<file path="config.mk">
export PLATFORM = ihp-sg13g2
export DESIGN_NAME = imem_arbiter
export DESIGN_NICKNAME = d
export VERILOG_FILES = /design/src/rtl/imem_pkg.sv /design/src/rtl/imem_starve_ctr.sv /design/src/rtl/imem_arbiter.sv
export SDC_FILE = /design/constraint.sdc
export NUM_CORES = 1
export LEC_CHECK = 0
export BUFFER_PORTS_ARGS = -buffer_cell sg13g2_buf_4
export CAP_MARGIN = 10
export CORE_MARGIN = 22
export CORE_UTILIZATION = 31
export CTS_BUF_LIST = sg13g2_buf_4 sg13g2_buf_8 sg13g2_buf_16
export DETAILED_ROUTE_END_ITERATION = 7
export PLACE_DENSITY = 0.82
export SKIP_CTS_REPAIR_TIMING = 1
export SLEW_MARGIN = 20
export SYNTH_ARGS = -nofsm -noshare
export SYNTH_HDL_FRONTEND = slang
export SYNTH_SLANG_ARGS = --single-unit
</file>
<file path="constraint.sdc">
create_clock -name clk -period 1.72 [get_ports clk]
set_clock_uncertainty 0.05 [all_clocks]
set_input_delay 0.516 -clock clk [delete_from_list [all_inputs] [get_ports clk]]
set_output_delay 0.516 -clock clk [all_outputs]
set_load 0.02 [all_outputs]
</file>
<file path="src/rtl/imem_pkg.sv">
// Shared types and sizing for the instruction-memory arbiter.
// The RAM is a single-port 64x16 array shared by fetch and loader.
package imem_pkg;

    typedef enum logic [1:0] {
        ST_RUN   = 2'd0,
        ST_DRAIN = 2'd1,
        ST_LOAD  = 2'd2
    } imem_state_e;

    localparam int IMEM_AW         = 6;
    localparam int IMEM_DW         = 16;
    localparam int IMEM_STARVE_MAX = 4;

endpackage

</file>
<file path="src/rtl/imem_starve_ctr.sv">
// Saturating count of cycles the loader lost to fetch.
// Clear wins over increment.
module imem_starve_ctr
    import imem_pkg::*;
#(
    parameter int MAX = IMEM_STARVE_MAX
) (
    input  logic clk,
    input  logic rst_n,
    input  logic inc,
    input  logic clr,
    output logic sat
);

    localparam int CW = $clog2(MAX + 1);

    logic [CW-1:0] cnt;

    assign sat = (cnt == CW'(MAX));

    always_ff @(posedge clk or negedge rst_n) begin
        if (!rst_n) begin
            cnt <= '0;
        end else if (clr) begin
            cnt <= '0;
        end else if (inc && !sat) begin
            cnt <= cnt + 1'b1;
        end
    end

endmodule

</file>
<file path="src/rtl/imem_arbiter.sv">
// Shares the instruction RAM between fetch and the program loader,
// with a RUN/DRAIN/LOAD mode sequence and bounded loader starvation.
module imem_arbiter
    import imem_pkg::*;
#(
    parameter int AW         = IMEM_AW,
    parameter int DW         = IMEM_DW,
    parameter int STARVE_MAX = IMEM_STARVE_MAX
) (
    input  logic          clk,
    input  logic          rst_n,
    input  logic          fetch_req_i,
    input  logic [15:0]   fetch_addr_i,
    output logic          fetch_gnt_o,
    output logic          fetch_rvalid_o,
    output logic [DW-1:0] fetch_rdata_o,
    output logic          fetch_err_o,
    input  logic          load_start_i,
    input  logic          load_done_i,
    input  logic          load_req_i,
    input  logic [AW-1:0] load_addr_i,
    input  logic [DW-1:0] load_wdata_i,
    output logic          load_gnt_o,
    output logic          mode_load_o,
    output logic          mem_en_o,
    output logic          mem_we_o,
    output logic [AW-1:0] mem_addr_o,
    output logic [DW-1:0] mem_wdata_o,
    input  logic [DW-1:0] mem_rdata_i
);

    imem_state_e state;

    logic mode_load_q;
    logic rvalid_q;
    logic err_q;
    logic in_run;
    logic in_load;
    logic illegal;
    logic starve_sat;
    logic fetch_gnt;
    logic load_gnt;

    // Combinational grants are forced low while reset is held.
    assign in_run  = rst_n && (state == ST_RUN);
    assign in_load = rst_n && (state == ST_LOAD);

    assign illegal = fetch_addr_i[0] ||
                     ((fetch_addr_i >> (AW + 1)) != 16'd0);

    assign fetch_gnt = in_run && fetch_req_i &&
                       !(load_req_i && starve_sat);
    assign load_gnt  = load_req_i &&
                       (in_load || (in_run && !fetch_gnt));

    assign fetch_gnt_o = fetch_gnt;
    assign load_gnt_o  = load_gnt;

    imem_starve_ctr #(
        .MAX (STARVE_MAX)
    ) u_starve (
        .clk   (clk),
        .rst_n (rst_n),
        .inc   (fetch_gnt && load_req_i),
        .clr   (load_gnt || !load_req_i),
        .sat   (starve_sat)
    );

    always_comb begin
        mem_en_o    = 1'b0;
        mem_we_o    = 1'b0;
        mem_addr_o  = '0;
        mem_wdata_o = '0;
        if (load_gnt) begin
            mem_en_o    = 1'b1;
            mem_we_o    = 1'b1;
            mem_addr_o  = load_addr_i;
            mem_wdata_o = load_wdata_i;
        end else if (fetch_gnt && !illegal) begin
            mem_en_o   = 1'b1;
            mem_addr_o = fetch_addr_i[AW:1];
        end
    end

    always_ff @(posedge clk or negedge rst_n) begin
        if (!rst_n) begin
            state       <= ST_RUN;
            mode_load_q <= 1'b0;
        end else begin
            unique case (state)
                ST_RUN: begin
                    if (load_start_i) begin
                        state       <= ST_DRAIN;
                        mode_load_q <= 1'b1;
                    end
                end
                // One idle cycle lets a read granted in RUN return.
                ST_DRAIN: begin
                    state <= ST_LOAD;
                end
                ST_LOAD: begin
                    if (load_done_i) begin
                        state       <= ST_RUN;
                        mode_load_q <= 1'b0;
                    end
                end
                default: begin
                    state       <= ST_RUN;
                    mode_load_q <= 1'b0;
                end
            endcase
        end
    end

    always_ff @(posedge clk or negedge rst_n) begin
        if (!rst_n) begin
            rvalid_q <= 1'b0;
            err_q    <= 1'b0;
        end else begin
            rvalid_q <= fetch_gnt;
            err_q    <= fetch_gnt && illegal;
        end
    end

    assign mode_load_o    = mode_load_q;
    assign fetch_rvalid_o = rvalid_q;
    assign fetch_err_o    = err_q;
    assign fetch_rdata_o  = (rvalid_q && !err_q) ? mem_rdata_i : '0;

endmodule

</file>
==> results.ini, run 1 <==
[floorplanning]
die_area_mm2 = 0.0118
rows = 16
dieWidth_um = 109
die_y_um = 109
initial_core_util = 0.332
core-area_mm2 = 0.00389
io_pins = 105
nWellTaps = 0

[clocking]
cts_buffers = 3
clock_path_buffers = 2
cts_tree = done
cts.sinks = 8
cts_htree_levels = 1
clk_pin_slew_ns = 0.03
root_buffer = buf_4
clk_latency_ns = 0.16

[timing]
layout_setup_ws_ns = -0.301
drv_fanout = 0
worstMarginPinSlew_ns = 0.219
finalCritPeriodShare = 1.18
hold_viol_final = 0
slew_viol_final = 0
rsz0062_at_grt = yes
max_slew_margin = 0.913
setup_viol = 14
post-route-min-period_ns = 2.02
fmax_mhz = 495

[grt]
grt_pass1_vias = 1058
grtUsagemetal4 = 0
grt_usage = 0.0719
grt_first_pass_wirelength_um = 8940
grt_max_degree = 9
antenna_found_initial = 0
top_usage_layer = Metal2
use_metal3 = 0.102
grt_use_metal2 = 0.198
overflow = 0

[pwr]
p_clk_frac = 0.122
sw_frac_of_total = 0.288
ir_worst_vdd_uv = 1750
switchingPower_mw = 0.240
pwr-share-comb = 0.485
leakage_nw = 90.8
total_power_mw = 0.835
power_frac_seq = 0.393
power.internal_mw = 0.594
powerDensity_mw_per_mm2 = 281

[yosys]
syn_inst = 101
ys_ff_latch = 8
seq_area_frac_synth = 0.304
syn_area_mm2 = 0.00129
synth.distinct_cells = 24
syn_avg_cell_area_um2 = 12.8
synth_fp_nets = 161
yosys_warnings = 1

[placed_design]
place.gp.congestion = 0.643
dp_hpwl_um = 5860
io_buffers = 104
dp_slack_ns = -0.277
dpl_cell_area_mm2 = 0.00284

[final_layout]
layout.nets = 282
fillers = 186
antenna-diode-count = 0
areaGrowthSynthToFinish_pct = 130
final_util = 0.764
drive_above_1_share = 0.536
fin_area_mm2 = 0.00297

[worst_setup_path]
crit_arrival_ns = 1.46
path_max_fanout = 7
worstSetupPathType = primary input to output port
cp-end-kind = output port
critPathLaunchType = primary input
worstPathRequired_ns = 1.15

[route]
drt_iter0_drc = 109
firstDrtPassIters = 4
viasPerCell = 5.05
post_drt_wl_per_cell_um = 29.4
antenna_left = 0
drc = 0
drt-total-wl_um = 6470
vias = 1110

[outcome]
status = finished, violations left
violations = negative setup slack

[hold_path]
hold_class = register to register

[job]
maxCapViolCount = 0

==> final timing paths <==
check	from	endpoint	slack, ns	cells after the start
min	state[1]	state[0]	0.25	1
min in group asynchronous	rst_n	u_starve.cnt[0]	0.73	2
min reg2reg	state[1]	state[0]	0.25	1
max	fetch_addr_i[13]	mem_addr_o[3]	-0.30	7
max reg2reg	state[0]	fetch_err_o	0.73	6
max in group asynchronous	rst_n	u_starve.cnt[2]	0.86	2
==> critical path, cell delays in order <==
cell and delay [ns]:
buf_16 0.06, or4_1 0.23, nor4_2 0.16, nand3_1 0.11, buf_4 0.11, o21ai_1 0.13
buf_4 0.14
==> per-stage QoR <==
step	instances	hold slack (ns)	TNS (ns)
finish	220	0.253	-1.91
global route	220	0.274	-2.81
CTS	219	0.245	-2.10
detailed placement	216	0.235	-2.03
global placement	216	0.230	-1.57
floorplan	101	0.209	-0.906
==> kinds of logic after synthesis <==
group           Yosys count  synth area share
simple gates             61             0.443
buf+inv                  16             0.118
compound gates           13            0.0984
flops                     8             0.304
xor+xnor                  2            0.0225
mux                       1            0.0141
==> synthesized netlist by cell type, drive strengths merged <==
master  number  area, um^2
buf          5        92.5
mux2         1        18.1
nand2b       3        32.7
o21ai        8        72.6
nor2b        3        27.2
nor3         3        27.2
nand2        2        14.5
or4          2        29.0
nor2         3        21.8
and2        35         318
xor2         2        29.0
a21oi        1        9.07
nand3        7        63.5
dfrbpq       8         392
nand3b       1        12.7
nor4         1        10.9
inv         11        59.9
or3          1        14.5
a22oi        3        32.5
a21o         1        12.7
==> layer usage <==
layer   wire [um]  vias up  share of wire
Metal4        114        0          0.018
Metal5          0        -              0
Metal2       3640      513           0.56
Metal1          -      573              -
Metal3       2710       24           0.42
==> layout by cell type, fill, tap and decap left out, drive strengths merged <==
cell type / netlist / routed
nor3: 3 / 3
nor4: 1 / 1
mux2: 1 / 1
a22oi: 3 / 3
a21o: 1 / 1
nand3b: 1 / 1
dfrbpq: 8 / 8
xor2: 2 / 2
nand2b: 3 / 3
inv: 11 / 11
and2: 35 / 35
a21oi: 1 / 1
nor2b: 3 / 3
buf: 5 / 124
or3: 1 / 1
nor2: 3 / 3
nand3: 7 / 7
or4: 2 / 2
o21ai: 8 / 8
nand2: 2 / 2
==> cell type report <==
cell class | instances | area (um^2) | share of cell area
timing repair buffer | 121 | 1710 | 0.574
multi-input combinational | 77 | 769 | 0.259
sequential | 8 | 392 | 0.132
inverter | 11 | 59.9 | 0.0201
clock buffer | 3 | 43.5 | 0.0147
==> state kept, by name, summed over array words and instances (netlist names) <==
register and count:
state 2, fetch_rvalid_o 1, u_starve.cnt 3, fetch_err_o 1, mode_load_o 1
==> power groups by stage <==
| stage | Sequential, mW | Combinational, mW | Clock, mW |
|---|---|---|---|
| 6_report | 0.328 | 0.405 | 0.102 |
| 5_1_grt | 0.332 | 0.428 | 0.115 |
| 4_1_cts | 0.327 | 0.389 | 0.104 |
| 3_5_place_dp | 0.330 | 0.388 | 0 |
| 3_3_place_gp | 0.327 | 0.373 | 0 |
| 2_1_floorplan | 0.332 | 0.166 | 0 |
No activity file was read; power rests on OpenSTA's default activity.
==> run 2: changes to the inputs <==
- CORE_MARGIN: 22 -> default
- CORE_UTILIZATION: 31 -> 30
- SYNTH_HIERARCHICAL: default -> 1
==> results.ini, run 2 <==
[outcome]
status = finished, violations left
violations = negative setup slack

[grt]
grt_max_degree = 9  ; unchanged
antenna_found_initial = 0  ; unchanged
overflow = 0  ; unchanged
grt_pass1_vias = 1037  ; -2.0%
grt_first_pass_wirelength_um = 7830  ; -12%
grt_usage = 0.0758  ; +0.00387

[final_layout]
antenna-diode-count = 0  ; unchanged
drive_above_1_share = 0.548  ; +0.0120
largest_reg_flops = 3  ; unchanged
regMostFlops = u_starve/cnt
fin_area_mm2 = 0.00306  ; +3.1%
mostFrequentLayoutCell = buf_4
reg_top3 = u_starve/cnt: 3 flops, state: 2 flops
areaGrowthSynthToFinish_pct = 149
layout.nets = 279  ; -1.1%
layout_common_cells = 96 x buf_4, 34 x and2_1, 13 x buf_8

[worst_setup_path]
critPathLaunchType = primary input
cp_common_cell = buf_4
max_stage_delay_ns = 0.19  ; -0.04 ns
critPathBufInv = 3  ; unchanged
startpoint = fetch_req_i
worstSetupPathType = primary input to output port
path_max_fanout = 7  ; unchanged
cp-end-kind = output port
r2r-start = u_starve/cnt[1]
worstPathRequired_ns = 1.15  ; about the same
r2r_slack_ns = 0.39  ; -0.34 ns
cp_top_family = simple AND/OR/NAND/NOR gates
path_cells = buf_8, nor2b_2, and4_2, nand4_1, buf_4, o21ai_1, buf_4
worstRegToRegCells = 9  ; +3
crit_slowest_cell = and4_2
worst-path-stages = 7  ; unchanged
crit_arrival_ns = 1.32  ; -0.14 ns
rr_endpoint = u_starve/cnt[2]

[timing]
rsz0062_at_grt = yes
max_slew_margin = 0.917  ; +0.00395
post-route-min-period_ns = 1.88  ; -0.138 ns
layout_setup_ws_ns = -0.163  ; +0.138 ns
fin_tns_setup_ns = -1.01  ; +0.897 ns
slew_viol_final = 0  ; unchanged
finalCritPeriodShare = 1.09  ; -0.0801
hold_viol_final = 0  ; unchanged
setup_viol = 8  ; -6
worstMarginPinSlew_ns = 0.209  ; -0.00991 ns
fmax_mhz = 531  ; +7.3%
drv_fanout = 0  ; unchanged
hold_ws_ns = 0.236  ; -0.0174 ns

[floorplanning]
nWellTaps = 0  ; unchanged
die_y_um = 99.0  ; -8.7%
initial_core_util = 0.321  ; -0.0106
die_area_mm2 = 0.00981  ; -17%
rows = 16  ; unchanged
core-area_mm2 = 0.00383  ; -1.5%
dieWidth_um = 99.0  ; -8.7%
io_pins = 105  ; unchanged

[pwr]
leakage_nw = 92.3  ; +1.7%
power.internal_mw = 0.608  ; +2.4%
pwr-share-comb = 0.494  ; +0.009
sw_frac_of_total = 0.267  ; -0.0210
power_frac_seq = 0.387  ; -0.006
switchingPower_mw = 0.222  ; -7.8%
ir_worst_vdd_uv = 1720  ; -1.5%
powerDensity_mw_per_mm2 = 271  ; -3.5%
p_clk_frac = 0.118  ; -0.004

[yosys]
synth_fp_nets = 160  ; -0.62%
ys_ff_latch = 8  ; unchanged
seq_area_frac_synth = 0.319  ; +0.0148
synth_top_area_share = 0.319  ; +0.0148
syn_area_mm2 = 0.00123  ; -4.6%
yosysTopAreaCell = dfrbpq_1
syn_avg_cell_area_um2 = 12.3  ; -3.7%
yosysMostFrequentCell = and2_1
ys_dominant_reg_cell = dfrbpq_1
synth.distinct_cells = 23  ; -4.2%
synth_area_leaders = dfrbpq_1 32%, and2_1 25%, nand2_1 5.3%, o21ai_1 5.2%, inv_1 4.9%
syn_inst = 100  ; -0.99%
synthTopCellsByCount = 34 x and2_1, 11 x inv_1, 9 x nand2_1
yosys_warnings = 4  ; +3

[clocking]
clk_pin_slew_ns = 0.03  ; about the same
cts_buffers = 3  ; unchanged
cts_tree = done
clock_path_buffers = 2  ; unchanged
clk_latency_ns = 0.16  ; about the same
cts_htree_levels = 1  ; unchanged
root_buffer = buf_4
cts.sinks = 8  ; unchanged

[hold_path]
holdPathStages = 1  ; unchanged
hp-start = state[1]
hold_class = register to register
min_to = state[0]

[route]
drc = 0  ; unchanged
drt-total-wl_um = 5570  ; -14%
antenna_left = 0  ; unchanged
vias = 977  ; -12%
drt_iter0_drc = 50  ; -54%
post_drt_wl_per_cell_um = 25.7  ; -13%
viasPerCell = 4.50  ; -11%
firstDrtPassIters = 4  ; unchanged

[placed_design]
place.gp.congestion = 0.641  ; -0.33%
io_buffers = 104  ; unchanged
dp_hpwl_um = 4880  ; -17%
dpl_cell_area_mm2 = 0.00280  ; -1.5%

[job]
maxCapViolCount = 0  ; unchanged

-- run 2: changes by cell type in the layout (fill, tap and decap cells not counted), moves of 3 or more --
cell,change
nand3_1,-5
nand2_1,+7
buf_1,-3
buf_4,-11
buf_8,+11
-- run 2: layout make-up --
cell class | instances | area (um^2)
clock buffer | 3 | 43.5
fill | 147 | 769
inverter | 11 | 59.9
multi-input combinational | 76 | 737
sequential | 8 | 392
timing repair buffer | 119 | 1830
-- run 2: worst max-delay path by stage --
| stage | to | slack, ns |
|---|---|---|
| floorplan | mem_addr_o[0] | -0.09 |
| global placement | mem_addr_o[0] | -0.13 |
| detailed placement | mem_addr_o[0] | -0.16 |
| CTS | mem_addr_o[0] | -0.17 |
| global route | mem_addr_o[0] | -0.24 |
| finish | mem_addr_o[0] | -0.16 |
-- run 2: power by group through the flow --
stage / combinational [mW] / clock (mW) / sequential [mW]
finish: 0.410 / 0.0983 / 0.321
CTS: 0.366 / 0.101 / 0.321
floorplan: 0.141 / 0 / 0.328
global route: 0.436 / 0.109 / 0.326
detailed placement: 0.365 / 0 / 0.324
global placement: 0.357 / 0 / 0.322
-- run 2: routing by layer --
layer   up-vias  GRT usage  wire, um
Metal1      555          -         -
Metal2      412      0.174      2600
Metal3       10      0.133      2940
Metal4        0          0        37
Metal5        -          0         0
-- run 2: cell families (layout without fill, tap and decap cells) --
logic type	count (synthesis)	count (layout)	synth area share
AND/OR/NAND/NOR	63	63	0.482
buffers and inverters	16	133	0.0855
AO/OA/AOI/OAI	11	11	0.0899
flip-flops	8	8	0.319
XOR/XNOR	2	2	0.0236
-- run 2: through the flow --
stage / util / total power [mW] / setup slack [ns] / std cells
after global routing: 0.799 / 0.871 / -0.239 / 217
after global placement: 0.731 / 0.679 / -0.135 / 212
after CTS: 0.742 / 0.788 / -0.168 / 215
final: 0.799 / 0.830 / -0.163 / 217
after detailed placement: 0.731 / 0.689 / -0.163 / 212
after floorplan: - / 0.469 / -0.0934 / 100
